===== src/rtl/riscv_pkg.sv =====
// Shared constants and the instruction-queue entry type for the fetch front end.
package riscv_pkg;

    localparam int unsigned XLEN       = 32;
    localparam int unsigned ADDR_W     = 8;
    localparam int unsigned INST_BYTES = 4;

    // Last word-aligned address; a fetch pair starting here would wrap
    localparam logic [ADDR_W-1:0] LAST_WORD_ADDR = 8'hFC;

    // One queued instruction together with the byte address it came from
    typedef struct packed {
        logic [XLEN-1:0]   inst;
        logic [ADDR_W-1:0] pc;
    } fq_entry_t;

endpackage : riscv_pkg


===== src/rtl/inst_fetch_unit_if.sv =====
// Fetch-unit bus: instruction-memory port, redirect request and issue port.
//   slave  : seen by inst_fetch_unit (drives inst_address and issue_*)
//   master : seen by the environment (memory, branch unit, decode)
interface inst_fetch_unit_if;
    import riscv_pkg::*;

    logic                   fetch_en;
    logic [ADDR_W-1:0]      inst_address;
    logic [XLEN-1:0]        instruction1;
    logic [XLEN-1:0]        instruction2;
    logic                   redirect_valid;
    logic [ADDR_W-1:0]      redirect_pc;
    logic                   issue_valid0;
    logic                   issue_valid1;
    logic [XLEN-1:0]        issue_inst0;
    logic [XLEN-1:0]        issue_inst1;
    logic [ADDR_W-1:0]      issue_pc0;
    logic [ADDR_W-1:0]      issue_pc1;
    logic [1:0]             issue_take;

    modport slave (
        input  fetch_en, instruction1, instruction2,
        input  redirect_valid, redirect_pc, issue_take,
        output inst_address,
        output issue_valid0, issue_valid1, issue_inst0, issue_inst1,
        output issue_pc0, issue_pc1
    );

    modport master (
        output fetch_en, instruction1, instruction2,
        output redirect_valid, redirect_pc, issue_take,
        input  inst_address,
        input  issue_valid0, issue_valid1, issue_inst0, issue_inst1,
        input  issue_pc0, issue_pc1
    );

endinterface : inst_fetch_unit_if


===== src/rtl/fetch_queue.sv =====
// Circular instruction queue: push 0/1/2, pop 0/1/2 in the same cycle, flush.
// Ports:
//   clk, rst_n           clock, async active-low reset
//   i_flush              empty the queue (wins over push/pop)
//   i_push_cnt, i_push0/1 entries to append (caller keeps push <= free)
//   i_pop_cnt            entries consumed (caller keeps pop <= count)
//   o_count              registered occupancy 0..QDEPTH
//   o_valid0/1, o_head0/1 head and head+1 entries, zeroed when absent
module fetch_queue
    import riscv_pkg::*;
#(
    parameter  int unsigned QDEPTH = 4,
    localparam int unsigned CNT_W  = $clog2(QDEPTH + 1),
    localparam int unsigned PTR_W  = $clog2(QDEPTH)
) (
    input  logic             clk,
    input  logic             rst_n,
    input  logic             i_flush,
    input  logic [1:0]       i_push_cnt,
    input  fq_entry_t        i_push0,
    input  fq_entry_t        i_push1,
    input  logic [1:0]       i_pop_cnt,
    output logic [CNT_W-1:0] o_count,
    output logic             o_valid0,
    output logic             o_valid1,
    output fq_entry_t        o_head0,
    output fq_entry_t        o_head1
);

    fq_entry_t        r_mem [QDEPTH];
    logic [PTR_W-1:0] r_head;
    logic [PTR_W-1:0] r_tail;
    logic [CNT_W-1:0] r_count;

    logic [PTR_W-1:0] w_head1;
    logic [PTR_W-1:0] w_tail1;
    logic [PTR_W-1:0] w_head_next;
    logic [PTR_W-1:0] w_tail_next;

    // Pointer advance modulo QDEPTH; QDEPTH need not be a power of two
    function automatic logic [PTR_W-1:0] ptr_add(input logic [PTR_W-1:0] p,
                                                 input logic [1:0]       n);
        logic [PTR_W:0] s;
        s = {1'b0, p} + (PTR_W+1)'(n);
        if (s >= (PTR_W+1)'(QDEPTH)) begin
            s = s - (PTR_W+1)'(QDEPTH);
        end
        return s[PTR_W-1:0];
    endfunction

    always_comb begin
        w_head1     = ptr_add(r_head, 2'd1);
        w_tail1     = ptr_add(r_tail, 2'd1);
        w_head_next = ptr_add(r_head, i_pop_cnt);
        w_tail_next = ptr_add(r_tail, i_push_cnt);
    end

    // Pointer and occupancy state
    always_ff @(posedge clk or negedge rst_n) begin
        if (!rst_n) begin
            r_head  <= '0;
            r_tail  <= '0;
            r_count <= '0;
        end else if (i_flush) begin
            r_head  <= '0;
            r_tail  <= '0;
            r_count <= '0;
        end else begin
            r_head  <= w_head_next;
            r_tail  <= w_tail_next;
            r_count <= r_count - CNT_W'(i_pop_cnt) + CNT_W'(i_push_cnt);
        end
    end

    // Entry storage; stale contents are masked by the valid gating below
    always_ff @(posedge clk) begin
        if (!i_flush) begin
            if (i_push_cnt != 2'd0) begin
                r_mem[r_tail] <= i_push0;
            end
            if (i_push_cnt == 2'd2) begin
                r_mem[w_tail1] <= i_push1;
            end
        end
    end

    always_comb begin
        o_count  = r_count;
        o_valid0 = (r_count != '0);
        o_valid1 = (r_count >= CNT_W'(2));
        o_head0  = o_valid0 ? r_mem[r_head]  : '0;
        o_head1  = o_valid1 ? r_mem[w_head1] : '0;
    end

endmodule : fetch_queue


===== src/rtl/inst_fetch_unit.sv =====
// Instruction fetch unit: PC sequencing, dual-word fetch, redirect, issue queue.
// Ports:
//   clk, rst_n  clock, async active-low reset
//   bus         inst_fetch_unit_if.slave: memory port (inst_address,
//               instruction1/2), fetch_en, redirect_valid/pc, issue port
//               (issue_valid0/1, issue_inst0/1, issue_pc0/1, issue_take)
module inst_fetch_unit
    import riscv_pkg::*;
#(
    parameter logic [ADDR_W-1:0] RESET_PC = 8'h00,
    parameter int unsigned       QDEPTH   = 4
) (
    input  logic               clk,
    input  logic               rst_n,
    inst_fetch_unit_if.slave   bus
);

    localparam int unsigned CNT_W = $clog2(QDEPTH + 1);

    logic [ADDR_W-1:0] r_pc;
    logic [ADDR_W-1:0] w_pc_next;
    logic [CNT_W-1:0]  w_count;
    logic [CNT_W-1:0]  w_free;
    logic [1:0]        w_take_req;
    logic [1:0]        w_take;
    logic [1:0]        w_push_cnt;
    logic [1:0]        w_pop_cnt;
    logic              w_flush;
    fq_entry_t         w_push0;
    fq_entry_t         w_push1;
    fq_entry_t         w_head0;
    fq_entry_t         w_head1;
    logic              w_unused;

    // Next-PC, enqueue count and effective take from the registered count
    always_comb begin
        w_pc_next  = r_pc;
        w_push_cnt = 2'd0;
        w_flush    = 1'b0;

        w_free     = CNT_W'(QDEPTH) - w_count;
        w_take_req = (bus.issue_take == 2'd3) ? 2'd2 : bus.issue_take;
        w_take     = (CNT_W'(w_take_req) > w_count) ? w_count[1:0] : w_take_req;

        if (bus.redirect_valid) begin
            w_flush   = 1'b1;
            w_pc_next = {bus.redirect_pc[ADDR_W-1:2], 2'b00};
        end else if (bus.fetch_en && (w_free != '0)) begin
            // Pair fetch only when two slots are free and the pair cannot wrap
            if ((w_free >= CNT_W'(2)) && (r_pc != LAST_WORD_ADDR)) begin
                w_push_cnt = 2'd2;
                w_pc_next  = r_pc + ADDR_W'(2 * INST_BYTES);
            end else begin
                w_push_cnt = 2'd1;
                w_pc_next  = r_pc + ADDR_W'(INST_BYTES);
            end
        end

        w_pop_cnt = w_flush ? 2'd0 : w_take;

        w_push0.inst = bus.instruction1;
        w_push0.pc   = r_pc;
        w_push1.inst = bus.instruction2;
        w_push1.pc   = r_pc + ADDR_W'(INST_BYTES);
    end

    always_ff @(posedge clk or negedge rst_n) begin
        if (!rst_n) begin
            r_pc <= RESET_PC;
        end else begin
            r_pc <= w_pc_next;
        end
    end

    fetch_queue #(
        .QDEPTH (QDEPTH)
    ) u_fetch_queue (
        .clk        (clk),
        .rst_n      (rst_n),
        .i_flush    (w_flush),
        .i_push_cnt (w_push_cnt),
        .i_push0    (w_push0),
        .i_push1    (w_push1),
        .i_pop_cnt  (w_pop_cnt),
        .o_count    (w_count),
        .o_valid0   (bus.issue_valid0),
        .o_valid1   (bus.issue_valid1),
        .o_head0    (w_head0),
        .o_head1    (w_head1)
    );

    assign bus.inst_address = r_pc;
    assign bus.issue_inst0  = w_head0.inst;
    assign bus.issue_pc0    = w_head0.pc;
    assign bus.issue_inst1  = w_head1.inst;
    assign bus.issue_pc1    = w_head1.pc;

    // Redirect targets are forced word-aligned; the low bits are ignored
    assign w_unused = &{1'b0, bus.redirect_pc[1:0]};

endmodule : inst_fetch_unit


===== src/flat_wrapper.sv =====
// flat-port wrapper written by rule: the top's interface ports become plain ports
module inst_fetch_unit_flat import riscv_pkg::*;
#(
    parameter logic [ADDR_W-1:0] RESET_PC = 8'h00,
    parameter int unsigned       QDEPTH   = 4
)
  (clk, rst_n, bus_fetch_en, bus_instruction1, bus_instruction2, bus_redirect_valid, bus_redirect_pc, bus_issue_take, bus_inst_address, bus_issue_valid0, bus_issue_valid1, bus_issue_inst0, bus_issue_inst1, bus_issue_pc0, bus_issue_pc1);
  inst_fetch_unit_if bus_i ();
  input  logic clk;
  input  logic rst_n;
  input wire logic [$bits(bus_i.fetch_en)-1:0] bus_fetch_en;
  input wire logic [$bits(bus_i.instruction1)-1:0] bus_instruction1;
  input wire logic [$bits(bus_i.instruction2)-1:0] bus_instruction2;
  input wire logic [$bits(bus_i.redirect_valid)-1:0] bus_redirect_valid;
  input wire logic [$bits(bus_i.redirect_pc)-1:0] bus_redirect_pc;
  input wire logic [$bits(bus_i.issue_take)-1:0] bus_issue_take;
  output wire logic [$bits(bus_i.inst_address)-1:0] bus_inst_address;
  output wire logic [$bits(bus_i.issue_valid0)-1:0] bus_issue_valid0;
  output wire logic [$bits(bus_i.issue_valid1)-1:0] bus_issue_valid1;
  output wire logic [$bits(bus_i.issue_inst0)-1:0] bus_issue_inst0;
  output wire logic [$bits(bus_i.issue_inst1)-1:0] bus_issue_inst1;
  output wire logic [$bits(bus_i.issue_pc0)-1:0] bus_issue_pc0;
  output wire logic [$bits(bus_i.issue_pc1)-1:0] bus_issue_pc1;
  assign bus_i.fetch_en = bus_fetch_en;
  assign bus_i.instruction1 = bus_instruction1;
  assign bus_i.instruction2 = bus_instruction2;
  assign bus_i.redirect_valid = bus_redirect_valid;
  assign bus_i.redirect_pc = bus_redirect_pc;
  assign bus_i.issue_take = bus_issue_take;
  assign bus_inst_address = bus_i.inst_address;
  assign bus_issue_valid0 = bus_i.issue_valid0;
  assign bus_issue_valid1 = bus_i.issue_valid1;
  assign bus_issue_inst0 = bus_i.issue_inst0;
  assign bus_issue_inst1 = bus_i.issue_inst1;
  assign bus_issue_pc0 = bus_i.issue_pc0;
  assign bus_issue_pc1 = bus_i.issue_pc1;
  inst_fetch_unit #(.RESET_PC(RESET_PC), .QDEPTH(QDEPTH)) u_core (.clk(clk), .rst_n(rst_n), .bus(bus_i));
endmodule

===== config.mk =====
export PLATFORM = asap7
export DESIGN_NAME = inst_fetch_unit_flat
export DESIGN_NICKNAME = d
export VERILOG_FILES = /design/src/rtl/riscv_pkg.sv /design/src/rtl/inst_fetch_unit_if.sv /design/src/rtl/fetch_queue.sv /design/src/rtl/inst_fetch_unit.sv /design/src/flat_wrapper.sv
export SDC_FILE = /design/constraint.sdc
export NUM_CORES = 1
export LEC_CHECK = 0
export ABC_AREA = 1
export BUFFER_PORTS_ARGS = -buffer_cell BUFx2_ASAP7_75t_R
export CORE_ASPECT_RATIO = 1.25
export CORE_MARGIN = 3
export CORE_UTILIZATION = 61
export CORNER = TC
export CTS_BUF_LIST = BUFx8_ASAP7_75t_R
export DETAILED_ROUTE_END_ITERATION = 7
export PLACE_DENSITY = 0.84
export SKIP_LAST_GASP = 1
export SYNTH_ARGS = -nofsm -noshare
export SYNTH_HDL_FRONTEND = slang
export SYNTH_SLANG_ARGS = --single-unit

===== constraint.sdc =====
# times in ps, capacitances in fF
create_clock -name clk -period 450 [get_ports clk]
set_clock_uncertainty 10 [all_clocks]
set_input_delay 135 -clock clk [delete_from_list [all_inputs] [get_ports clk]]
set_output_delay 135 -clock clk [all_outputs]
set_load 5 [all_outputs]

==> results of run 1 <==
state kept, by name (all words and copies together), names as in the netlist:
| signal | flops |
|---|---|
| u_core.u_fetch_queue.r_head | 2 |
| u_core.u_fetch_queue.r_tail | 2 |
| u_core.u_fetch_queue.r_mem | 152 |
| u_core.bus.inst_address | 6 |
| u_core.u_fetch_queue.o_count | 3 |
cells in the mapped netlist (all sizes together):
library cell	number	share of area [%]
NAND2	280	13
INV	244	5.8
OAI21	198	12
DFFHQN	152	24
OA21	138	7.6
BUF	131	5.3
AND2	111	5.2
AOI21	94	5.9
NOR2	79	3.7
OA211	71	4.4
NAND3	41	3.5
AO22	33	2.3
AO21	25	1.2
DFFASRHQN	13	2.6
XOR2	12	1.0
AND3	8	0.38
NOR3	5	0.43
OAI22	5	0.39
AOI22	3	0.23
AOI211	2	0.19
FA	2	0.22
OA22	1	0.078
OR3	1	0.047
TIEHI	1	0.023
TIELO	1	0.023
layer usage:
layer / up-vias / GRT usage [%]
M1: 5584 / -
M3: 1129 / 22.9
M7: - / 0
M4: 141 / 4.63
M2: 7992 / 20.4
M6: 0 / 0
M5: 0 / 3.46
report_power, final:
part | switching (W) | internal (W)
combinational | 0.00131 | 0.000931
sequential | 0.000103 | 0.000809
clock | 0.000169 | 0.000148
final cells by class:
| type | instances | area (um^2) |
|---|---|---|
| clock buffers | 18 | 3.15 |
| clock inverters | 14 | 1.05 |
| fillers | 1554 | 88.4 |
| inverters | 244 | 10.8 |
| multi-input cells | 1109 | 117 |
| flip-flops and latches | 165 | 49.3 |
| well taps | 142 | 4.14 |
| tie cells | 19 | 0.831 |
| repair buffers | 235 | 24.7 |
worst max-delay path: cells and delay by family, from the launching register on:
family | cells | cell delay, ps
flip-flops | 1 | 60
buffers and inverters | 4 | 85
AO/OA/AOI/OAI | 2 | 65
AND/OR/NAND/NOR | 2 | 41
logic make-up (layout without fill, tap and decap cells):
kind of cell / after synthesis / count (layout) / synth area share (%)
simple gates: 525 / 525 / 26.5
fa+ha+maj: 2 / 2 / 0.219
other cells: 2 / 19 / 0.0469
compound gates: 570 / 570 / 34.7
buf+inv: 375 / 511 / 11.1
xor+xnor: 12 / 12 / 1.03
flops: 165 / 165 / 26.4
worst min-delay path by stage:
stage	slack [ps]	end
detailed placement	53	u_core.u_fetch_queue.r_mem[3][20]
CTS	53	u_core.u_fetch_queue.r_mem[1][3]
global route	56	u_core.u_fetch_queue.r_mem[3][20]
global placement	52	u_core.u_fetch_queue.r_mem[3][17]
finish	53	u_core.u_fetch_queue.r_mem[3][24]
floorplan	50	u_core.u_fetch_queue.r_mem[1][3]
stage by stage:
| step | cells | worst slack [ps] | hold WS, ps | cell area (um^2) | setup TNS, ps |
|---|---|---|---|---|---|
| final | 1946 | -17.9 | 53.0 | 211 | -723 |
| after global routing | 1946 | -29.2 | 55.6 | 211 | -1557 |
| after CTS | 1939 | -21.2 | 52.8 | 208 | -903 |
| after detailed placement | 1892 | 23.8 | 52.8 | 199 | 0 |
| after global placement | 1892 | 27.2 | 51.8 | 199 | 0 |
| after floorplan | 1668 | 46.5 | 50.2 | 187 | 0 |
repair_timing:
| item | 4_1_cts | 5_1_grt |
|---|---|---|
| setup buffers | 8 | 3 |
| endpoints found under the hold margin | 0 | 0 |
| resized for setup | 150 | 43 |
| cloned | 7 | 4 |
| setup endpoints to repair | 77 | 76 |
| pin swaps | 3 | 9 |
cell usage in the layout, fill, tap and decap left out, drive strengths merged:
master,Yosys,layout
TIELO,1,6
DFFHQN,152,152
AOI21,94,94
OA22,1,1
OAI21,198,198
TIEHI,1,13
BUF,131,253
INV,244,258
XOR2,12,12
OA211,71,71
NAND2,280,280
AOI22,3,3
AND3,8,8
DFFASRHQN,13,13
AO21,25,25
AND2,111,111
OR3,1,1
NOR2,79,79
OAI22,5,5
OA21,138,138
FA,2,2
AO22,33,33
AOI211,2,2
NOR3,5,5
NAND3,41,41
==> impl_results.md, run 1 <==
* Status: complete, but fails checks
* Violated checks: negative setup slack
* Cell variety after synth at 30
* Cell count after synthesis at 1651
* Critical path peak fanout at 6
* N_diodes at 0
* Antenna viol nets, final at 0
* CTS tree: done
* Crit path capture: bus_issue_pc1[6]
* Core area at 299 um^2
* Gr ovfl total at 0
* DR WL M3 at 2.53 mm
* R2R cell count at 9
* Clk sinks at 165
* CP arrival at 323 ps
* Worst Hold Depth at 3
* Number of synthesized register bits at 165
* Max Used Layer: M5
* Register area share after synthesis at 26.4%
* Final setup fails at 71
* PwrDens at 16400 mW/mm^2
* Peak VDD IR at 7060 uV
* WL final at 4.99 mm
* GP Congestion at 0.549
* NumNets Final at 1871
* Crit. Startpoint: u_core.u_fetch_queue.r_head[1]
* Warnings, synthesis at 1
* Worst Max-Slew Pin Slew at 206 ps
* WL M2 at 1.41 mm
* Vias at 14800
* Setup crit start kind: flop
* Area Overhead vs Synth at 13.1%
* Setup crit end kind: output pin
* Global-route wire length before repair at 7.39 mm
* Critical path required time at 305 ps
* Reg clk slew, reported paths at 20 ps
* Slew headroom at 35.6%
* CTS buffer count at 17
* Critical path class: flop to output pin
* HP Class: flop to flop
* Fin. Hold Viols at 0
* Pin count of the biggest net entering global routing at 51
* Starting DRT DRC Count at 224
* Reg2Reg Capture Point: u_core.u_fetch_queue.r_mem[3][11]
* RSZ-0062 raised after global routing: yes
* Leak pwr at 194 nW
* Fin crit share at 104%
* Clock tree buffer depth at 2
* Initial Util at 62.3%
* Post-Syn Area at 186 um^2
* Global Route Usage Sum at 10.6%
* Chip height at 25.5 um
* Ports at 168
* Row cnt at 71
* Critical-path cell list: BUFx6f, INVx4, NOR2x2, NOR2x2, BUFx6f, OA211x2, OA21x2, BUFx6f
* RR Startpoint: u_core.bus.inst_address[5]
* Worst skew pair latency at 66 ps
* Pins Over Slew Limit at 0
* Crit path largest cell delay at 60 ps
* Clock root cell: BUFx8
* Depth of the CTS H-tree at 4
* Routed vias/inst at 7.63
* Layout Utilization at 70.5%
* F_max at 2140 MHz
* Total length of routed M4 wires at 829 um
* Die ar. at 552 um^2
* HPWL after DPL at 3.30 mm
* Worst setup margin at -17.9 ps
* R2R Setup Slk at 28 ps
* WL per Instance at 2.56 um
* Chip width at 21.6 um
* Critical path's most frequent cell: BUFx6f
* Syn_area_per_cell at 0.113 um^2
* # Max-Cap Violations at 0
* Number of remaining DRC errors at 0
* Drt pass-1 iters at 4
* Tmin final at 468 ps
* Hold Startpoint: u_core.u_fetch_queue.r_mem[3][24]
* Total power at 0.00347 W
* I/O Buffers at 159
* Layout cell share with drive strength beyond 1 at 34.4%
* Slowest stage cell, crit path: DFFASRHQNx1
* Hold-fix buffers, CTS at 0
* Vias in the first global route at 13600
No activity file was read; power rests on OpenSTA's default activity.
==> run 2, diff against run 1 <==
- PLACE_DENSITY: 0.84 -> 0.95
- clock period: 450 -> 482 ps (I/O delays scaled with it)
==> run 2 against run 1 <==
The flow still finishes with violations (negative setup slack). Clock power down 4%. Wire length up 1.8%. Global-route usage up 0.086 points. Power down 9.6%. Sequential power down 6.3%. Hold slack better by 0.31 ps. Critical path type unchanged.
==> impl_results.md, run 2 (synthesis results as in run 1) <==
* Worst Hold Depth at 3 (unchanged)
* Grt M4 use at 4.22% (-0.41 points)
* Layout cell share with drive strength beyond 1 at 33.6% (-0.76 points)
* # Max-Cap Violations at 0 (unchanged)
* Row cnt at 71 (unchanged)
* HPWL after DPL at 3.34 mm (+1.2%)
* Number of remaining DRC errors at 0 (unchanged)
* Core area at 299 um^2 (unchanged)
* WL final at 5.08 mm (+1.8%)
* Chip width at 21.6 um (unchanged)
* PwrDens at 15300 mW/mm^2 (-7.2%)
* Critical path required time at 327 ps (+22 ps)
* Reg clk slew, reported paths at 21 ps (about the same)
* Dpl cells at 1887 (-0.26%)
* Dpl ws at 38.2 ps (+14.4 ps)
* Tmin final at 494 ps
* NumNets Final at 1858 (-0.69%)
* Critical path's most frequent cell: NOR2x2
* RR Startpoint: u_core.bus.inst_address[5]
* GRT Max-Usage Layer: M3
* I/O Buffers at 159 (unchanged)
* Antenna viol nets, final at 0 (unchanged)
* Pin count of the biggest net entering global routing at 68 (+33%)
* Hold_ws at 53.4 ps (+0.313 ps)
* Max reg flops at 152 (unchanged)
* Critical path class: flop to output pin
* Setup crit start kind: flop
* F_max at 2020 MHz
* Crit. Startpoint: u_core.u_fetch_queue.r_head[1]
* Slowest stage cell, crit path: DFFASRHQNx1
* WL per Instance at 2.63 um (+2.5%)
* Hold-fix buffers, CTS at 0 (unchanged)
* Setup TNS at -449 ps (+274 ps)
* Worst Hold Endpoint: u_core.u_fetch_queue.r_mem[3][9]
* Clk sinks at 165 (unchanged)
* Worst Max-Slew Pin Slew at 196 ps (-10.2 ps)
* Worst skew pair latency at 67 ps (about the same)
* N_diodes at 0 (unchanged)
* Global-route wire length before repair at 7.46 mm (+0.99%)
* Initial Util at 62.3% (unchanged)
* Final setup fails at 68 (-4.2%)
* Gr ovfl total at 0 (unchanged)
* R2R cell count at 10 (+1)
* Vias at 15000 (+0.90%)
* RSZ-0062 raised after global routing: yes
* Vias in the first global route at 13700 (+0.75%)
* Layout Utilization at 68.6% (-1.8 points)
* GP Congestion at 0.552 (+0.46%)
* Clock root cell: BUFx8
* Commonest cells after routing, fill and taps aside: 277 x NAND2x1, 237 x INVx1, 198 x OAI21x1, 157 x BUFx2, 152 x DFFHQNx1
* Crit path largest cell delay at 75 ps (+15 ps)
* Chip height at 25.5 um (unchanged)
* Worst setup margin at -12.5 ps (+5.42 ps)
* Non-Filler Instances at 1933 (-0.67%)
* Violated checks: negative setup slack
* GR Layer Usage M2 at 21.7% (+1.4 points)
* Setup crit end kind: output pin
* Area Overhead vs Synth at 10.2%
* R2R Setup Slk at 56 ps (+27 ps)
* Drt pass-1 iters at 4 (unchanged)
* Starting DRT DRC Count at 228 (+1.8%)
* Depth of the CTS H-tree at 4 (unchanged)
* Die ar. at 552 um^2 (unchanged)
* Status: complete, but fails checks
* Routed vias/inst at 7.75 (+1.6%)
* Critical path peak fanout at 18 (+12)
* Critical-path cell list: BUFx3, NOR2x2, NOR2x2, BUFx6f, OA211x2, OA21x2, BUFx2
* Slew headroom at 38.8% (+3.2 points)
* Peak VDD IR at 5400 uV (-24%)
* CP arrival at 340 ps (+17 ps)
* CTS buffer count at 17 (unchanged)
* Global Route Usage Sum at 10.7% (+0.086 points)
* Reg2Reg Capture Point: u_core.u_fetch_queue.o_count[1]
* Biggest register: u_core.u_fetch_queue.r_mem
* M3 Track Usage GR at 22.3% (-0.58 points)
* Clock tree buffer depth at 2 (unchanged)
* CTS tree: done
* Pins Over Slew Limit at 0 (unchanged)
* Ports at 168 (unchanged)
* HP Class: flop to flop
* Hold Startpoint: u_core.u_fetch_queue.r_mem[3][9]
* Commonest non-fill, non-tap cell in the layout: NAND2x1
* Fin. Hold Viols at 0 (unchanged)
* Fin crit share at 103%
* Leak pwr at 179 nW (-7.5%)
[run 2: worst max-delay path by stage]
stage               slack (ps)  cells after the start                   to
finish                     -12                      7  bus_issue_inst1[20]
global route               -20                      7  bus_issue_inst1[14]
CTS                         -7                      7  bus_issue_inst1[31]
detailed placement          38                      7     bus_issue_pc1[6]
global placement            43                      7     bus_issue_pc1[6]
floorplan                   69                      6  bus_issue_inst1[10]
[run 2: layer usage]
layer,part of all wire (%),wire length [um]
M5,5.4,272
M4,18,900
M6,0.020,1
M7,0,0
M3,49,2480
M2,28,1430
[run 2: metrics by stage]
stage / area (um^2) / power (W)
after global placement: 198 / 0.00276
after floorplan: 187 / 0.00247
after detailed placement: 198 / 0.00279
after global routing: 205 / 0.00323
final: 205 / 0.00313
after CTS: 204 / 0.00311
[run 2: where the power goes]
group / total (W) / switching [W] / internal (W)
Sequential: 0.000855 / 0.000100 / 0.000755
Clock: 0.000304 / 0.000169 / 0.000135
Combinational: 0.00197 / 0.00120 / 0.000774
[run 2: timing repair]
action,CTS,global route
endpoints found under the setup margin,75,75
gates cloned,2,2
pin swaps,0,0
resized for setup,21,9
setup buffers,6,4
[run 2: cell type report]
class                           count  area [um^2]
Multi-Input combinational cell   1109          117
Tap cell                          142         4.14
Fill cell                        1375         93.9
Sequential cell                   165         49.3
Clock inverter                     15         1.53
Inverter                          244         10.8
Timing Repair Buffer              222         19.2
Clock buffer                       17         2.97
Tie cell                           19        0.831
[run 2: worst max-delay path, delay by kind of cell, from the launching register on]
kind,cells,cell delay (ps)
compound gates,2,65
simple gates,2,38
flops,1,75
buf+inv,3,88
==> run 3, diff against run 2 <==
- CORE_ASPECT_RATIO: 1.25 -> unset
- HOLD_SLACK_MARGIN: unset -> 2.0
- PLACE_DENSITY: 0.95 -> 0.82
==> run 3 against run 2 <==
Via count about the same. Hold slack got worse by 0.57 ps. Flip-flop and latch count unchanged. The run still ends with negative setup slack unresolved. Critical endpoint is now bus_issue_inst1[30]. Highest routed layer is now M5. Cell count decreased by 0.47%. Critical path depth decreased by 1. Combinational power increased by 5%.
==> impl_results.md, run 3 (synthesis results as in run 1) <==
* Status: complete, but fails checks
* Violated checks: negative setup slack
* Setup crit end kind: output pin
* Chip width at 23.5 um (+8.5%)
* Die ar. at 551 um^2 (-0.24%)
* Tmin final at 485 ps (-9.63 ps)
* Hold_ws at 52.8 ps (-0.571 ps)
* RSZ-0062 raised after global routing: yes
* Initial Util at 62.8% (+0.52 points)
* Fill count at 1583 (+15%)
* Vias at 15000 (+0.020%)
* Number of remaining DRC errors at 0 (unchanged)
* Routed vias/inst at 7.79 (+0.49%)
* N_diodes at 0 (unchanged)
* I/O Buffers at 159 (unchanged)
* Leak pwr at 190 nW (+6.0%)
* Max reg flops at 152 (unchanged)
* F_max at 2060 MHz (+2.0%)
* Vias in the first global route at 13300 (-2.8%)
* Row cnt at 63 (-11%)
* Clk sinks at 165 (unchanged)
* Clock tree buffer depth at 2 (unchanged)
* Fin crit share at 101% (-2.0 points)
* Layout Utilization at 70.5% (+1.9 points)
* Worst setup margin at -2.83 ps (+9.63 ps)
* PwrDens at 15400 mW/mm^2 (+0.77%)
* Antenna viol nets, final at 0 (unchanged)
* Depth of the CTS H-tree at 4 (unchanged)
* Final setup fails at 21 (-69%)
* WL final at 5.09 mm (about the same)
* Core area at 297 um^2 (-0.83%)
* Biggest register: u_core.u_fetch_queue.r_mem
* Worst Max-Slew Pin Slew at 229 ps (+33.2 ps)
* Commonest cells after routing, fill and taps aside: 257 x NAND2x1, 239 x INVx1, 198 x OAI21x1, 152 x DFFHQNx1, 138 x OA21x2
* Setup crit start kind: flop
* Clock root cell: BUFx8
* NumNets Final at 1865 (+0.38%)
* Critical path peak fanout at 36 (+18)
* Area Overhead vs Synth at 12.3%
* Fin. Hold Viols at 0 (unchanged)
* Global Route Usage Sum at 10.5% (-0.17 points)
* Ports at 168 (unchanged)
* Drt pass-1 iters at 4 (unchanged)
* Layout cell share with drive strength beyond 1 at 34.9% (+1.3 points)
* Critical path class: flop to output pin
* HPWL after DPL at 3.31 mm (-0.78%)
* Gr ovfl total at 0 (unchanged)
* Critical path required time at 327 ps (about the same)
* CP arrival at 330 ps (-10 ps)
* Slew headroom at 28.4% (-10 points)
* CTS buffer count at 17 (unchanged)
* Pin count of the biggest net entering global routing at 73 (+7.4%)
* WL per Instance at 2.64 um (+0.57%)
* Peak VDD IR at 6840 uV (+27%)
* Dpl cells at 1874 (-0.69%)
* HP Class: flop to flop
* Starting DRT DRC Count at 177 (-22%)
* Pins Over Slew Limit at 0 (unchanged)
* GP Congestion at 0.567 (+2.7%)
* Global-route wire length before repair at 7.40 mm (-0.78%)
* Commonest non-fill, non-tap cell in the layout: NAND2x1
* Chip height at 23.5 um (-8.1%)
* Non-Filler Instances at 1924 (-0.47%)
* Worst skew pair latency at 66 ps (about the same)
* Reg clk slew, reported paths at 19 ps (-2 ps)
* CTS tree: done
* Total power at 0.00322 W (+2.7%)
* # Max-Cap Violations at 0 (unchanged)
## run 3: timing repair
action	4_1_cts	5_1_grt
setup buffers	5	2
hold buffers	0	0
resized for setup	22	98
setup endpoints to repair	62	75
gates cloned	3	8
pin swaps	7	21
## run 3: critical path: stages, from the launching register on
cell	delay (ps)
DFFASRHQNx1	79
BUFx6f	34
BUFx12f	20
BUFx12f	24
OA211x2	42
OA21x2	24
BUFx3	23
## run 3: worst paths after layout
path / from / to / slack [ps] / cells after the start
max: u_core.u_fetch_queue.r_head[1] / bus_issue_inst1[30] / -3 / 6
min: u_core.u_fetch_queue.r_mem[3][14] / u_core.u_fetch_queue.r_mem[3][14] / 53 / 3
max reg2reg: u_core.u_fetch_queue.o_count[0] / u_core.u_fetch_queue.r_mem[3][28] / 74 / 10
min reg2reg: u_core.u_fetch_queue.r_mem[3][14] / u_core.u_fetch_queue.r_mem[3][14] / 53 / 3
max in group asynchronous: rst_n / u_core.bus.inst_address[5] / 371 / 1
min in group asynchronous: rst_n / u_core.u_fetch_queue.o_count[2] / 71 / 1
## run 3: cell type report
class,instances,area [um^2],share of cell area [%]
Clock buffer,18,3.15,1.51
Tap cell,126,3.67,1.76
Inverter,244,10.8,5.16
Clock inverter,14,1.08,0.516
Sequential cell,165,49.3,23.5
Timing Repair Buffer,229,22.7,10.8
Tie cell,19,0.831,0.397
Multi-Input combinational cell,1109,118,56.3
## run 3: per-layer routing
| metal | global-route usage (%) | share of wire, % | wire, um |
|---|---|---|---|
| M3 | 22.1 | 49 | 2490 |
| M6 | 0 | 0 | 0 |
| M2 | 22.1 | 31 | 1570 |
| M5 | 2.93 | 4.2 | 216 |
| M4 | 3.76 | 16 | 816 |
| M7 | 0 | 0 | 0 |
## run 3: through the flow
stage	setup slack (ps)	setup TNS, ps	area, um^2
floorplan	68.9	0	187
global placement	44.7	0	198
CTS	-4.48	-76.9	205
finish	-2.83	-25.3	209
global route	-12.9	-516	209
detailed placement	36.3	0	198
## run 3: power breakdown
part | switching (W) | internal (W)
combinational | 0.00121 | 0.000843
clock | 0.000164 | 0.000138
sequential | 0.000105 | 0.000755
